[src/rtl/instr_loader.sv]
// instr_loader: write side of the 256 x 9-bit instruction memory.
// Takes a byte stream (count byte, then lo/hi byte pairs) over a
// valid/ready handshake and writes one 9-bit instruction per pair.
// Every output is a register, so the core sees clean levels while held.
module instr_loader #(
    parameter logic [7:0]  START_ADDR = 8'd0,
    parameter int unsigned TIMEOUT    = 1023
) (
    input  logic       clk,
    input  logic       reset,
    input  logic       start,
    input  logic       in_valid,
    input  logic [7:0] in_data,
    output logic       in_ready,
    output logic       mem_we,
    output logic [7:0] mem_addr,
    output logic [8:0] mem_wdata,
    output logic       busy,
    output logic       done,
    output logic       error,
    output logic [8:0] loaded_count
);

    // Idle counter is sized to just reach TIMEOUT; it never counts past it.
    localparam int            TW   = (TIMEOUT < 2) ? 1 : $clog2(TIMEOUT + 1);
    localparam logic [TW-1:0] TMAX = TW'(TIMEOUT);

    typedef enum logic [2:0] {
        S_IDLE,
        S_COUNT,
        S_LO,
        S_HI,
        S_WRITE,
        S_DONE,
        S_ERR
    } state_t;

    state_t        state;
    logic [TW-1:0] idle_cnt;
    logic [8:0]    remaining;   // instructions still to write; 256 fits in 9 bits
    logic [7:0]    lo_byte;
    logic          accept;

    // A byte moves only when the source offers it and we advertised ready.
    assign accept = in_valid && in_ready;

    // Loader FSM. Outputs are registered alongside the state, so every
    // transition also sets the decoded in_ready/busy levels of its target.
    always_ff @(posedge clk) begin
        if (reset) begin
            state        <= S_IDLE;
            in_ready     <= 1'b0;
            mem_we       <= 1'b0;
            mem_addr     <= START_ADDR;
            mem_wdata    <= 9'd0;
            busy         <= 1'b0;
            done         <= 1'b0;
            error        <= 1'b0;
            loaded_count <= 9'd0;
            idle_cnt     <= '0;
            remaining    <= 9'd0;
            lo_byte      <= 8'd0;
        end else begin
            // Write strobe and done are single-cycle pulses.
            mem_we <= 1'b0;
            done   <= 1'b0;

            case (state)
                S_IDLE: begin
                    if (start) begin
                        state        <= S_COUNT;
                        in_ready     <= 1'b1;
                        busy         <= 1'b1;
                        error        <= 1'b0;
                        loaded_count <= 9'd0;
                        mem_addr     <= START_ADDR;
                        idle_cnt     <= '0;
                    end
                end

                S_COUNT, S_LO, S_HI: begin
                    if (accept) begin
                        idle_cnt <= '0;
                        if (state == S_COUNT) begin
                            // A count byte of zero stands for a full 256-word load.
                            remaining <= {(in_data == 8'd0), in_data};
                            state     <= S_LO;
                        end else if (state == S_LO) begin
                            lo_byte <= in_data;
                            state   <= S_HI;
                        end else if (in_data[7:1] != 7'd0) begin
                            // Only bit 0 of the high byte is meaningful; anything
                            // else means the stream is corrupt, so abort unwritten.
                            state    <= S_ERR;
                            in_ready <= 1'b0;
                            error    <= 1'b1;
                        end else begin
                            mem_wdata <= {in_data[0], lo_byte};
                            mem_we    <= 1'b1;
                            state     <= S_WRITE;
                            in_ready  <= 1'b0;
                        end
                    end else if (idle_cnt == TMAX) begin
                        // Stream stalled too long: give up on this load.
                        state    <= S_ERR;
                        in_ready <= 1'b0;
                        error    <= 1'b1;
                    end else begin
                        idle_cnt <= idle_cnt + TW'(1);
                    end
                end

                S_WRITE: begin
                    // mem_addr wraps naturally at 8 bits.
                    mem_addr     <= mem_addr + 8'd1;
                    loaded_count <= loaded_count + 9'd1;
                    remaining    <= remaining - 9'd1;
                    if (remaining == 9'd1) begin
                        state <= S_DONE;
                        done  <= 1'b1;
                    end else begin
                        state    <= S_LO;
                        in_ready <= 1'b1;
                    end
                end

                S_DONE, S_ERR: begin
                    // start is deliberately not looked at here.
                    state    <= S_IDLE;
                    busy     <= 1'b0;
                    idle_cnt <= '0;
                end

                default: begin
                    state    <= S_IDLE;
                    in_ready <= 1'b0;
                    busy     <= 1'b0;
                    idle_cnt <= '0;
                end
            endcase
        end
    end

endmodule

[config.mk]
export PLATFORM = ihp-sg13g2
export DESIGN_NAME = instr_loader
export DESIGN_NICKNAME = d
export VERILOG_FILES = /design/src/rtl/instr_loader.sv
export SDC_FILE = /design/constraint.sdc
export NUM_CORES = 1
export LEC_CHECK = 0
export BUFFER_PORTS_ARGS = -buffer_cell sg13g2_buf_2
export CAP_MARGIN = 20
export CORE_ASPECT_RATIO = 1.1
export CORE_UTILIZATION = 52
export CTS_CLUSTER_DIAMETER = 80
export CTS_CLUSTER_SIZE = 5
export DETAILED_ROUTE_END_ITERATION = 16
export PLACE_DENSITY = 0.75
export SLEW_MARGIN = 20
export SYNTH_ARGS = -nofsm -noshare
export SYNTH_HDL_FRONTEND = slang
export SYNTH_SLANG_ARGS = --single-unit
export TNS_END_PERCENT = 10
[constraint.sdc]
create_clock -name clk -period 2.6 [get_ports clk]
set_clock_uncertainty 0.1 [all_clocks]
set_input_delay 0.13 -clock clk [delete_from_list [all_inputs] [get_ports clk]]
set_output_delay 0.13 -clock clk [all_outputs]
set_load 0.05 [all_outputs]
==> reports/results.ini, run 1 <==
[detailed_routing]
metal3RoutedLength_um = 3930
wirelength_um = 9720
drc_errors = 0
viasPerCell = 5.74
detail-route-antenna-nets = 0
wl_per_cell_um = 20.4
wl_metal4_um = 524
drt-metal2-wl_um = 5260
drt_iter0_markers = 217
firstDrtPassIters = 5
routed-via-count = 2733

[synthesis]
synthFlopType = dfrbpq_1
synth_area_leader_cell = dfrbpq_1
synth.cell_area_um2 = 5660
ys_ff_latch = 61
yosysWarnings = 1
synthTopCellsByArea = dfrbpq_1 53%, a21oi_1 7.7%, nand2_1 7.6%, nor2_1 4.0%, nor4_2 2.7%
netlist_instances = 342
ys_types = 34
yosysSeqAreaShare_pct = 52.8
syn_avg_cell_area_um2 = 16.5
yosys.area.top_type_share_pct = 52.8

[worst_hold_path]
hold_depth = 4
hp-start = in_valid
whs_endpoint = mem_we
hold_class = in2reg

[sta]
post-route-period-util_pct = 57.7
tightest_slew_ns = 0.345
final-hold-violation-count = 0
tns_ns = 0
final-max-slew-violation-count = 0
min_period_ns = 1.50
grt_setup_unrepaired = no
slew-limit-headroom_pct = 86.3
drv_fanout = 1
finalSetupViolCount = 0
fmax_ghz = 0.666

[cells_and_area]
seqCellArea_um2 = 2990
nets = 487
multiInputGateArea_um2 = 2450
design_area_um2 = 7010
layout-drive-gt1-share_pct = 14.7
n_antenna_cell = 0
fillers = 510
stdcell_count = 476
area_delta_synth_final_pct = 24.0

[global_routing]
antenna_found_initial = 0
grt-ovfl-total = 0
grt_pass1_vias = 2643
grt_max_degree = 17
grt_pass1_wl_um = 16100
grt_use_total_pct = 7.34

[floorplanning]
die_h_um = 144
die_x_um = 134
die-area_um2 = 19400
row_count = 28
io_pins = 43
start_util_pct = 54.0
taps = 0
core_um2 = 10500

[worst_setup_path]
r2r_start = state[2]
timing.rr.end = loaded_count[8]
start_kind = input pin
crit_required_ns = 2.71
slowest_stage = dlygate4sd3_1
worstSetupPathType = in2reg
reg2reg_slack_ns = 1.11
arrival_ns = 1.61
endpoint_kind = register
r2r_cells = 6
critical_path.max_fanout = 8
cpPeakStageDelay_ns = 0.37
worstPathCellList = dlygate4sd3_1, buf_2, or4_1, nor4_2, and4_1, buf_1, nand2_1, a21oi_1

[placement]
place_inst = 447
gp_congestion = 0.457
postPlaceCellArea_um2 = 6460
dp_hpwl_um = 7320
io_buffers = 42

[power]
power.clock.fraction_pct = 26.9
p_seq_share_pct = 53.5
vdd_drop_max_mv = 7.09
powerDensity_nw_per_um2 = 387
power.switching_mw = 0.662
p_sw_share_pct = 24.4
p_leak_nw = 252
pwr-share-comb_pct = 19.6
p_int_mw = 2.05

[clocking]
tritoncts = done
clk_pin_slew_ns = 0.03
cts_hold_buf = 9
cts_setup_buffers = 0
cts.sinks = 61
clockBufferDepth = 2
cts.htree.levels = 4
root_buffer = buf_4
cts_resized = 0
cts_made_buffers = 17
insertion_delay_ns = 0.33

[run]
max-cap-violations = 0

[run_status]
status = finished with violations
violations = max-fanout violations

-- cell families (layout without fill, tap and decap cells) --
family                    after synthesis  in the layout  synth area share [%]
DFF                                    61             61                  52.8
xor gates and xnor gates               15             15                  3.85
and+or+nand+nor                       160            160                  25.7
AOI/OAI and AO/OA                      73             73                  12.4
muxes                                   4              4                  1.28
other                                   1             61                 0.128
buffers and inverters                  28            102                  3.79
-- layer usage --
metal | GRT usage [%] | part of all wire, %
Metal2 | 19.9 | 54
Metal3 | 10.4 | 40
Metal4 | 0 | 5.4
Metal5 | 0 | 0
-- worst max-delay path: cells and delay by family --
| family | cells | cell delay [ns] |
|---|---|---|
| AND/OR/NAND/NOR | 4 | 0.78 |
| buffers and inverters | 3 | 0.62 |
| AO/OA/AOI/OAI | 1 | 0.08 |
-- power by group through the flow --
stage | sequential, mW | clock, mW | combinational, mW
global route | 1.46 | 0.788 | 0.596
detailed placement | 1.46 | 0 | 0.516
global placement | 1.46 | 0 | 0.508
finish | 1.45 | 0.728 | 0.532
CTS | 1.45 | 0.747 | 0.528
floorplan | 1.49 | 0 | 0.380
-- cell usage after synthesis (2+ instances only) --
library cell,instances
a21oi_1,48
a221oi_1,5
a22oi_1,6
and2_1,8
and4_1,2
buf_1,10
buf_2,2
buf_4,2
dfrbpq_1,61
inv_1,13
mux2_1,4
nand2_1,59
nand2b_1,2
nand3_1,9
nand3b_1,2
nand4_1,10
nor2_1,31
nor2_2,2
nor2b_1,3
nor3_1,14
nor4_1,2
nor4_2,7
o21ai_1,13
or2_1,2
or3_1,2
or4_1,2
xnor2_1,7
xor2_1,8
-- placed cells by master, fill, tap and decap left out, types with 2 or more instances in the layout --
| master | count |
|---|---|
| mux2_1 | 4 |
| nor4_1 | 2 |
| nand2_1 | 59 |
| xor2_1 | 8 |
| nand3b_1 | 2 |
| a221oi_1 | 5 |
| tiehi | 61 |
| buf_2 | 42 |
| nand2b_1 | 2 |
| buf_1 | 18 |
| nor2_1 | 31 |
| and4_1 | 2 |
| o21ai_1 | 13 |
| inv_1 | 16 |
| nor2_2 | 2 |
| a22oi_1 | 6 |
| xnor2_1 | 7 |
| a21oi_1 | 48 |
| buf_8 | 16 |
| nor3_1 | 14 |
| nand3_1 | 9 |
| nor4_2 | 7 |
| or3_1 | 2 |
| dlygate4sd3_1 | 9 |
| or4_1 | 2 |
| nand4_1 | 10 |
| and2_1 | 8 |
| nor2b_1 | 3 |
| dfrbpq_1 | 61 |
| or2_1 | 2 |
-- state kept, by name, indices dropped and copies added, names as in the netlist --
signal / cells
state: 3
in_ready: 1
mem_addr: 8
done: 1
mem_we: 1
loaded_count: 9
lo_byte: 8
error: 1
mem_wdata: 9
remaining: 9
idle_cnt: 10
busy: 1
-- through the flow --
step           total power [mW]  util, %  hold WS [ns]  worst slack [ns]
4_1_cts                    2.73     67.0        0.0373              1.10
2_1_floorplan              1.87        -         0.136              1.29
3_3_place_gp               1.97     61.7         0.183              1.15
3_5_place_dp               1.98     61.7         0.186              1.13
6_report                   2.71     67.0        0.0519              1.10
5_1_grt                    2.85     67.0        0.0533             0.990
-- cell type report --
type	instances	area share (%)
sequential	61	42.6
tie	61	6.31
timing repair buffer	69	9.39
inverter	13	1.01
multi-input combinational	252	34.9
clock buffer	17	5.59
clock inverter	3	0.233
-- worst max-delay path by stage --
stage | startpoint | endpoint | slack, ns | depth (start not counted)
after detailed placement | state[2] | loaded_count[8] | 1.13 | 6
after global placement | state[2] | loaded_count[8] | 1.15 | 6
after CTS | in_data[7] | mem_wdata[8] | 1.10 | 8
final | in_data[1] | mem_wdata[8] | 1.10 | 8
after floorplan | in_ready | remaining[8] | 1.29 | 7
after global routing | state[0] | remaining[0] | 0.99 | 7
(Power assumes the default switching activity.)
==> inputs of run 2 (changes only) <==
Settings changed: ABC_AREA set to 1, PLACE_DENSITY 0.75 to 0.78.
Clock period 2.6 ns to 1.3 ns, I/O delays scaled along.
==> reports/results.ini, run 2 <==
[synthesis]
synth_area_leader_cell = dfrbpq_1  ; unchanged
synth_mux_area_share_pct = 0  ; was 1.28%
yosys.area.top_type_share_pct = 53.9  ; was 52.8%
yosysSeqAreaShare_pct = 53.9  ; was 52.8%
netlist_instances = 368  ; was 342
yosys.area_share.simple_pct = 23.0  ; was 25.7%
synthTopCellsByArea = dfrbpq_1 54%, a21oi_1 7.7%, nor2_1 5.6%, o21ai_1 5.6%, inv_1 5.1%  ; was dfrbpq_1 53%, a21oi_1 7.7%, nand2_1 7.6%, nor2_1 4.0%, nor4_2 2.7%
synthFlopType = dfrbpq_1  ; unchanged
ys_ff_latch = 61  ; unchanged
synth.cell_area_um2 = 5550  ; was 5660 µm²
ys_types = 27  ; was 34
synth_comb_area_leader = simple AND/OR/NAND/NOR gates  ; unchanged
yosysMostFrequentCell = dfrbpq_1  ; unchanged
yosysWarnings = 1  ; unchanged
synth-xor-area-share_pct = 0.785  ; was 3.85%
synthTopCellsByCount = 61 x dfrbpq_1, 52 x inv_1, 47 x a21oi_1, 43 x nor2_1, 34 x o21ai_1  ; was 61 x dfrbpq_1, 59 x nand2_1, 48 x a21oi_1, 31 x nor2_1, 14 x nor3_1
synth_compound_area_share_pct = 15.4  ; was 12.4%
syn_avg_cell_area_um2 = 15.1  ; was 16.5 µm²

[clocking]
cts.sinks = 61  ; unchanged
cts_made_buffers = 17  ; unchanged
insertion_delay_ns = 0.33  ; about the same
root_buffer = buf_4  ; unchanged
clockBufferDepth = 2  ; unchanged
clk_pin_slew_ns = 0.03  ; about the same
cts.htree.levels = 4  ; unchanged
tritoncts = done  ; unchanged

[detailed_routing]
wl_per_cell_um = 19.8  ; was 20.4 µm
firstDrtPassIters = 4  ; was 5
routed-via-count = 2915  ; was 2733
drt_iter0_markers = 231  ; was 217
drc_errors = 0  ; unchanged
detail-route-antenna-nets = 0  ; unchanged
wirelength_um = 10800  ; was 9720 µm
viasPerCell = 5.33  ; was 5.74

[global_routing]
grt_max_degree = 17  ; unchanged
grt_pass1_vias = 2893  ; was 2643
grt_use_total_pct = 8.34  ; was 7.34%
antenna_found_initial = 0  ; unchanged
grt-ovfl-total = 0  ; unchanged
grt_pass1_wl_um = 17600  ; was 16100 µm

[worst_setup_path]
arrival_ns = 1.39  ; was 1.61 ns
reg2reg_slack_ns = 0.01  ; was 1.11 ns
critical_path.max_fanout = 5  ; was 8
cpPeakStageDelay_ns = 0.22  ; was 0.37 ns
endpoint_kind = register  ; unchanged
slowest_stage = dfrbpq_1  ; was dlygate4sd3_1
r2r_cells = 8  ; was 6
cpMostUsedCell = nor2_1
crit_required_ns = 1.40  ; was 2.71 ns
worstPathCellList = buf_2, o21ai_1, inv_1, nor2_1, nand2b_2, buf_1, a21oi_2, nor2_1  ; was dlygate4sd3_1, buf_2, or4_1, nor4_2, and4_1, buf_1, nand2_1, a21oi_1
timing.rr.end = idle_cnt[5]  ; was loaded_count[8]
r2r_start = state[2]  ; unchanged
worstSetupPathType = reg2reg  ; was in2reg
start_kind = register  ; was input pin

[sta]
fmax_ghz = 0.775
final-hold-violation-count = 0  ; unchanged
tightest_slew_ns = 0.238  ; was 0.345 ns
setup_ws_ns = 0.0104  ; was 1.10 ns
finalSetupViolCount = 0  ; unchanged
drv_fanout = 1  ; unchanged
min_period_ns = 1.29
final-max-slew-violation-count = 0  ; unchanged
post-route-period-util_pct = 99.2
slew-limit-headroom_pct = 90.5  ; was 86.3%
grt_setup_unrepaired = yes  ; was no

[cells_and_area]
final_cell_mix = 61 x tiehi, 58 x dfrbpq_1, 52 x inv_1, 48 x buf_2, 44 x a21oi_1  ; was 61 x dfrbpq_1, 61 x tiehi, 59 x nand2_1, 48 x a21oi_1, 42 x buf_2
top_register = idle_cnt  ; unchanged
area_delta_synth_final_pct = 35.2  ; was 24.0%
n_antenna_cell = 0  ; unchanged
design_area_um2 = 7500  ; was 7010 µm²
layout-drive-gt1-share_pct = 21.0  ; was 14.7%
largest_reg_flops = 10  ; unchanged
final_common_cell = tiehi
nets = 546  ; was 487
stdcell_count = 547  ; was 476

[floorplanning]
row_count = 28  ; unchanged
die_x_um = 133  ; was 134 µm
taps = 0  ; unchanged
start_util_pct = 53.5  ; was 54.0%
die_h_um = 143  ; was 144 µm
io_pins = 43  ; unchanged
core_um2 = 10400  ; was 10500 µm²
die-area_um2 = 19100  ; was 19400 µm²

[run]
max-cap-violations = 0  ; unchanged

[run_status]
violations = max-fanout violations  ; unchanged
status = finished with violations  ; unchanged

[placement]
postPlaceCellArea_um2 = 6610  ; was 6460 µm²
dp_slack_ns = -0.0424  ; was 1.13 ns
gp_congestion = 0.484  ; was 0.457
place_inst = 495  ; was 447
io_buffers = 42  ; unchanged
dp_hpwl_um = 8270  ; was 7320 µm

[worst_hold_path]
whs_endpoint = idle_cnt[6]  ; was mem_we
hold_class = in2reg  ; unchanged
hp-start = in_valid  ; unchanged
hold_depth = 6  ; was 4

[power]
vdd_drop_max_mv = 11.8  ; was 7.09 mV
p_leak_nw = 222  ; was 252 nW
p_total_mw = 6.02  ; was 2.71 mW
powerDensity_nw_per_um2 = 802  ; was 387 nW/µm²

-- run 2: layout make-up --
class / instances / area (µm²)
multi-input combinational: 242 / 2250
inverter: 53 / 303
sequential: 61 / 2990
fill: 495 / 2860
timing repair buffer: 98 / 1020
clock buffer: 29 / 479
clock inverter: 3 / 16.3
tie: 61 / 443
-- run 2: how the worst max path moves through the flow --
stage,from,to,slack [ns],depth (start not counted)
6_report,state[2],idle_cnt[5],0.01,8
5_1_grt,idle_cnt[0],idle_cnt[1],-0.1,10
4_1_cts,idle_cnt[3],state[1],0.003,10
3_5_place_dp,in_data[4],mem_wdata[0],-0.04,12
3_3_place_gp,in_data[4],mem_wdata[0],0.005,12
2_1_floorplan,idle_cnt[1],idle_cnt[1],0.003,10
-- run 2: logic make-up after synthesis --
group           after synthesis
other cells                   1
buf+inv                      64
flops                        61
compound gates               90
simple gates                149
xor+xnor                      3
-- run 2: power breakdown --
group	internal [mW]	switching [mW]
clock	1.04	0.557
combinational	0.565	0.912
sequential	2.83	0.113
-- run 2: repair_timing --
action	4_1_cts	5_1_grt
endpoints found under the hold margin	26	0
setup endpoints to repair	8	41
hold buffers	16	0
pin swaps	0	4
gates resized for setup	4	26
setup buffers	1	3
-- run 2: stage by stage --
stage	utilization [%]	setup TNS (ns)	hold WS, ns
floorplan	-	0	0.0766
global placement	63.8	0	0.158
detailed placement	63.8	-0.126	0.160
CTS	71.3	0	0.0123
global route	72.4	-1.07	0.0214
finish	72.4	0	0.0283
-- run 2: metal layers --
metal,GRT usage (%),up-vias,routed length (µm)
Metal2,23.3,1289,6020
Metal3,11.6,79,4230
Metal5,0,-,33
Metal4,0,3,540
Metal1,-,1544,-
-- run 2: critical path: cells and delay by family (launching register included) --
kind                   cells  cell delay [ns]
AO/OA/AOI/OAI              2             0.24
AND/OR/NAND/NOR            3             0.30
buffers and inverters      3             0.30
flip-flops                 1             0.22
